===== src/rtl/wiggle_sequencer_if.sv =====
// Control and pattern-output bundle for wiggle_sequencer.
// The master drives run control; the slave (the sequencer) drives the pattern and status.
interface wiggle_sequencer_if #(
    parameter int WIDTH = 14,
    parameter int DIV_W = 8
);
    logic             start;
    logic             stop;
    logic [1:0]       mode;
    logic [DIV_W-1:0] div;
    logic [7:0]       ja;
    logic [7:0]       jb;
    logic             led;
    logic             busy;
    logic             done;

    modport master (
        output start, stop, mode, div,
        input  ja, jb, led, busy, done
    );

    modport slave (
        input  start, stop, mode, div,
        output ja, jb, led, busy, done
    );
endinterface


===== src/rtl/wiggle_sequencer.sv =====
// Pattern sequencer: drives binary, walking-one, Gray or toggle-all patterns onto
// ja/jb at a programmable tick rate, for a fixed number of ticks per run.
module wiggle_sequencer #(
    parameter int WIDTH = 14,
    parameter int DIV_W = 8
) (
    input  logic               clk,
    input  logic               reset,
    wiggle_sequencer_if.slave  bus
);

    typedef enum logic [1:0] {
        IDLE = 2'd0,
        RUN  = 2'd1,
        DONE = 2'd2
    } state_t;

    localparam logic [1:0] MODE_BIN    = 2'b00;
    localparam logic [1:0] MODE_WALK   = 2'b01;
    localparam logic [1:0] MODE_GRAY   = 2'b10;
    localparam logic [1:0] MODE_TOGGLE = 2'b11;

    // Step counter compares against limit-1 so the full 2^WIDTH count fits in WIDTH bits.
    localparam logic [WIDTH-1:0] LAST_BIN    = '1;
    localparam logic [WIDTH-1:0] LAST_WALK   = WIDTH'(WIDTH - 1);
    localparam logic [WIDTH-1:0] LAST_TOGGLE = WIDTH'(255);

    state_t           state_q;
    logic [1:0]       mode_q;
    logic [DIV_W-1:0] div_q;
    logic [DIV_W-1:0] presc_q;
    logic [WIDTH-1:0] step_q;
    logic [WIDTH-1:0] bin_q;
    logic [WIDTH-1:0] pat_q;
    logic             led_q;
    logic             busy_q;
    logic             done_q;

    logic             tick_d;
    logic [WIDTH-1:0] bin_d;
    logic [WIDTH-1:0] pat_d;
    logic [WIDTH-1:0] last_d;

    // NOTE: every combinational output gets a default first, so no path can infer a latch.
    always_comb begin
        tick_d = (presc_q == div_q);
        bin_d  = bin_q + 1'b1;
        pat_d  = pat_q;
        last_d = LAST_BIN;
        case (mode_q)
            MODE_BIN: begin
                pat_d  = bin_d;
                last_d = LAST_BIN;
            end
            MODE_WALK: begin
                pat_d  = {pat_q[WIDTH-2:0], pat_q[WIDTH-1]};
                last_d = LAST_WALK;
            end
            MODE_GRAY: begin
                pat_d  = bin_d ^ (bin_d >> 1);
                last_d = LAST_BIN;
            end
            MODE_TOGGLE: begin
                pat_d  = ~pat_q;
                last_d = LAST_TOGGLE;
            end
            default: begin
                pat_d  = pat_q;
                last_d = LAST_BIN;
            end
        endcase
    end

    // NOTE: sequential state uses non-blocking assignments so every register sees pre-edge values.
    always_ff @(posedge clk or posedge reset) begin
        if (reset) begin
            state_q <= IDLE;
            mode_q  <= MODE_BIN;
            div_q   <= '0;
            presc_q <= '0;
            step_q  <= '0;
            bin_q   <= '0;
            pat_q   <= '0;
            led_q   <= 1'b0;
            busy_q  <= 1'b0;
            done_q  <= 1'b0;
        end else begin
            done_q <= 1'b0;
            case (state_q)
                IDLE: begin
                    if (bus.start && !bus.stop) begin
                        state_q <= RUN;
                        mode_q  <= bus.mode;
                        div_q   <= bus.div;
                        presc_q <= '0;
                        step_q  <= '0;
                        bin_q   <= '0;
                        pat_q   <= (bus.mode == MODE_WALK) ? WIDTH'(1) : '0;
                        led_q   <= 1'b1;
                        busy_q  <= 1'b1;
                    end
                end
                RUN: begin
                    if (bus.stop) begin
                        state_q <= IDLE;
                        pat_q   <= '0;
                        led_q   <= 1'b0;
                        busy_q  <= 1'b0;
                    end else if (tick_d) begin
                        presc_q <= '0;
                        step_q  <= step_q + 1'b1;
                        bin_q   <= bin_d;
                        pat_q   <= pat_d;
                        if (step_q == last_d) begin
                            state_q <= DONE;
                            led_q   <= 1'b0;
                            done_q  <= 1'b1;
                        end
                    end else begin
                        presc_q <= presc_q + 1'b1;
                    end
                end
                DONE: begin
                    state_q <= IDLE;
                    busy_q  <= 1'b0;
                end
                default: begin
                    state_q <= IDLE;
                    led_q   <= 1'b0;
                    busy_q  <= 1'b0;
                end
            endcase
        end
    end

    assign bus.ja   = pat_q[7:0];
    assign bus.jb   = {{(16 - WIDTH){1'b0}}, pat_q[WIDTH-1:8]};
    assign bus.led  = led_q;
    assign bus.busy = busy_q;
    assign bus.done = done_q;

endmodule


===== src/flat_wrapper.sv =====
// flat-port wrapper written by rule: the top's interface ports become plain ports
module wiggle_sequencer_flat 
#(
    parameter int WIDTH = 14,
    parameter int DIV_W = 8
)
  (clk, reset, bus_start, bus_stop, bus_mode, bus_div, bus_ja, bus_jb, bus_led, bus_busy, bus_done);
  wiggle_sequencer_if #(.WIDTH(WIDTH), .DIV_W(DIV_W)) bus_i ();
  input  logic clk;
  input  logic reset;
  input wire logic [$bits(bus_i.start)-1:0] bus_start;
  input wire logic [$bits(bus_i.stop)-1:0] bus_stop;
  input wire logic [$bits(bus_i.mode)-1:0] bus_mode;
  input wire logic [$bits(bus_i.div)-1:0] bus_div;
  output wire logic [$bits(bus_i.ja)-1:0] bus_ja;
  output wire logic [$bits(bus_i.jb)-1:0] bus_jb;
  output wire logic [$bits(bus_i.led)-1:0] bus_led;
  output wire logic [$bits(bus_i.busy)-1:0] bus_busy;
  output wire logic [$bits(bus_i.done)-1:0] bus_done;
  assign bus_i.start = bus_start;
  assign bus_i.stop = bus_stop;
  assign bus_i.mode = bus_mode;
  assign bus_i.div = bus_div;
  assign bus_ja = bus_i.ja;
  assign bus_jb = bus_i.jb;
  assign bus_led = bus_i.led;
  assign bus_busy = bus_i.busy;
  assign bus_done = bus_i.done;
  wiggle_sequencer #(.WIDTH(WIDTH), .DIV_W(DIV_W)) u_core (.clk(clk), .reset(reset), .bus(bus_i));
endmodule

===== config.mk =====
export PLATFORM = ihp-sg13g2
export DESIGN_NAME = wiggle_sequencer_flat
export DESIGN_NICKNAME = d
export VERILOG_FILES = /design/src/rtl/wiggle_sequencer_if.sv /design/src/rtl/wiggle_sequencer.sv /design/src/flat_wrapper.sv
export SDC_FILE = /design/constraint.sdc
export NUM_CORES = 1
export LEC_CHECK = 0
export BUFFER_PORTS_ARGS = -buffer_cell sg13g2_buf_2
export CORE_MARGIN = 20
export CORE_UTILIZATION = 50
export CTS_CLUSTER_SIZE = 6
export DETAILED_ROUTE_END_ITERATION = 10
export HOLD_SLACK_MARGIN = 0.02
export PLACE_DENSITY = 0.73
export SKIP_CTS_REPAIR_TIMING = 1
export SYNTH_ARGS = -nofsm -noshare
export SYNTH_HDL_FRONTEND = slang
export SYNTH_SLANG_ARGS = --single-unit

===== constraint.sdc =====
create_clock -name clk -period 3.46 [get_ports clk]
set_input_delay 0.519 -clock clk [delete_from_list [all_inputs] [get_ports clk]]
set_output_delay 0.519 -clock clk [all_outputs]
set_load 0.02 [all_outputs]

==> flow_summary.yaml <==
sta:
  tns_ns: 0
  drv_fanout: 1
  setup_viol: 0
  slew_violations: 0
  slew_headroom: 0.8237
  fmax_mhz: 548.4
  rsz0062_at_grt: "no"
  finClkSkew_ns: 0.008439
  fin_crit_ns: 1.823
  period_share: 0.5270
  hold_viol: 0
  worst_slew_pin_slew_ns: 0.4419
clocking:
  clock_path_buffers: 2
  cts_made_buffers: 17
  cts_num_sinks: 65
  clk_pin_slew_ns: 0.03
  cts_tree: "built"
  clkLatencyLatePin_ns: 0.33
  cts-htree-levels: 4
  cts-root-buf: "buf_4"
hold_path:
  min_to: "u_core.pat_q[6]"
  hold_depth: 2
  hold_path_class: "flip-flop to flip-flop"
  hp-start: "u_core.pat_q[6]"
grt:
  antenna_found_initial: 0
  grt_pass1_wl_mm: 22.52
  grt_max_degree: 17
  grt_overflow: 0
  grt_pass1_vias: 3497
  grt_usage: 0.07504
critical_path:
  ff2ff_setup_slack_ns: 1.64
  reg2reg_from: "u_core.presc_q[0]"
  critPathKind: "flip-flop to flip-flop"
  reg2reg_depth: 8
  r2r_end: "u_core.pat_q[5]"
  crit_path_end_kind: "flip-flop"
  startpoint_type: "flip-flop"
  worstPathArrival_ns: 2.04
  crit_required_ns: 3.67
  critical_path_peak_fanout: 8
placement:
  dp_cells: 513
  dp_hpwl_mm: 10.54
  gp_congestion: 0.4850
  io_buffers: 30
  dpl_cell_area_mm2: 0.007506
final_layout:
  layout.nets: 546
  fin_area_mm2: 0.007980
  fin_cells: 545
  fillers: 774
  final_util: 0.5630
  diodes: 0
  syn_to_final_growth_pct: 8.566
  drive_gt1_frac: 0.09725
routing:
  antenna_left: 0
  remaining_drc_errors: 0
  wire_per_inst_um: 25.81
  drt_iter0_drc: 236
  dr_total_vias: 3588
  routed_via_density: 6.583
  first_pass_iters: 4
  wl_mm: 14.07
pwr:
  power_leakage_nw: 426.2
  peakVddDrop_uv: 2045
  pwr_density_cell_mw_per_mm2: 239.2
synthesis:
  synth.avg_cell_area_um2: 15.15
  synth_area_leaders: "dfrbpq_1 43%, o21ai_1 8.4%, nand2_1 4.8%"
  yosysTopAreaCell: "dfrbpq_1"
  ys_types: 36
  synth_top_area_frac: 0.4332
  synth_seq_area_share: 0.4332
  synth_seq_cells: 65
  syn_area_mm2: 0.007350
  syn_inst: 485
  ys_warn_count: 1
die:
  taps: 0
  core_mm2: 0.01417
  pin_count: 33
  die_area_mm2: 0.02600
  initial_utilization: 0.5186
  die_h_um: 161.2
  rows: 31
  die_x_um: 161.2
run_status:
  outcome: "finished with violations"
  violations: "max-fanout violations"
job:
  cap_violations: 0
-- metal layers --
metal,vias to the layer above,wire (um),global-route usage
Metal5,-,0,0
Metal4,0,469,0
Metal2,1665,7551,0.1969
Metal3,95,6047,0.1133
Metal1,1828,-,-
-- layout by cell type, fill, tap and decap left out, types with 2 or more instances in the layout --
cell      count
xnor2_1      12
nand2_1      49
nand2b_1      8
nor2b_1       9
a21o_1        9
dfrbpq_1     65
buf_1        43
a221oi_1      6
and3_1        3
mux2_1       18
or2_1         5
buf_8        16
xor2_1       11
and2_1       18
o21ai_1      68
nand3_1      14
and4_1        3
buf_2        30
nor2_1       47
nor3_2        2
a21oi_1      24
nor4_1        5
nand4_1      17
a22oi_1       7
inv_1        28
mux4_1        2
nand3b_1      5
nor3_1       12
tielo         2
-- per-stage QoR --
step	hold WS (ns)	total power [mW]	worst slack, ns
2_1_floorplan	0.2849	1.266	1.596
3_3_place_gp	0.2962	1.319	1.694
3_5_place_dp	0.3015	1.328	1.630
4_1_cts	0.3112	1.914	1.648
5_1_grt	0.3303	1.974	1.487
6_report	0.3105	1.909	1.637
-- cell type report --
class                           count  area [um2]  share of cell area
Clock buffer                       17       391.9             0.04911
Clock inverter                     15       81.65             0.01023
Inverter                           13       70.76            0.008868
Multi-Input combinational cell    360        3652              0.4577
Sequential cell                    65        3184              0.3990
Tie cell                            2       14.52            0.001819
Timing Repair Buffer               73       584.2             0.07322
-- worst max-delay path: stages, from the launching register on --
cell,delay (ns)
dfrbpq_1,0.24
xnor2_1,0.12
nand4_1,0.23
nor2_2,0.23
a22oi_1,0.22
buf_1,0.18
buf_1,0.17
nor4_1,0.19
a21o_1,0.11
-- power breakdown --
| group | switching (mW) | internal (mW) |
|---|---|---|
| registers | 0.0375 | 1.08 |
| clock network | 0.228 | 0.361 |
| logic | 0.119 | 0.0851 |
| total | 0.384 | 1.52 |
-- synth_stat cells (all sizes together) --
cell type	number
a21o	9
mux2	19
dfrbpq	65
nor2	48
inv	13
xnor2	12
or4	1
nand2	49
nand3	14
nand3b	5
nor2b	9
or3	1
or2	6
xor2	11
tielo	1
a22oi	7
a221oi	6
nor3	14
nor4	6
buf	46
o21ai	68
and2	18
nand2b	8
mux4	2
and4	3
and3	3
nand4	17
a21oi	24
-- sequential cells by signal, summed over array words and instances, names as in the netlist --
name / count
u_core.state_q: 2
u_core.step_q: 14
u_core.div_q: 8
u_core.presc_q: 8
u_core.pat_q: 14
u_core.bus.led: 1
u_core.bus.busy: 1
u_core.bin_q: 14
u_core.mode_q: 2
u_core.bus.done: 1
-- worst max path at each step --
stage / start / endpoint / cells after the start / slack (ns)
finish: u_core.presc_q[0] / u_core.pat_q[5] / 8 / 1.64
global route: u_core.presc_q[2] / u_core.bin_q[4] / 8 / 1.49
global placement: bus_stop / u_core.pat_q[5] / 8 / 1.69
floorplan: reset / u_core.bin_q[0] / 1 / 1.60
detailed placement: bus_stop / u_core.pat_q[5] / 8 / 1.63
CTS: u_core.presc_q[3] / u_core.pat_q[5] / 8 / 1.65
-- cells by family after synthesis --
logic type                synth area share
DFF                                 0.4332
xor gates and xnor gates           0.04542
AOI/OAI and AO/OA                   0.1513
and+or+nand+nor                     0.2427
other                            0.0009874
muxes                              0.05752
buffers and inverters              0.06887
No activity file was read; power rests on OpenSTA's default activity.
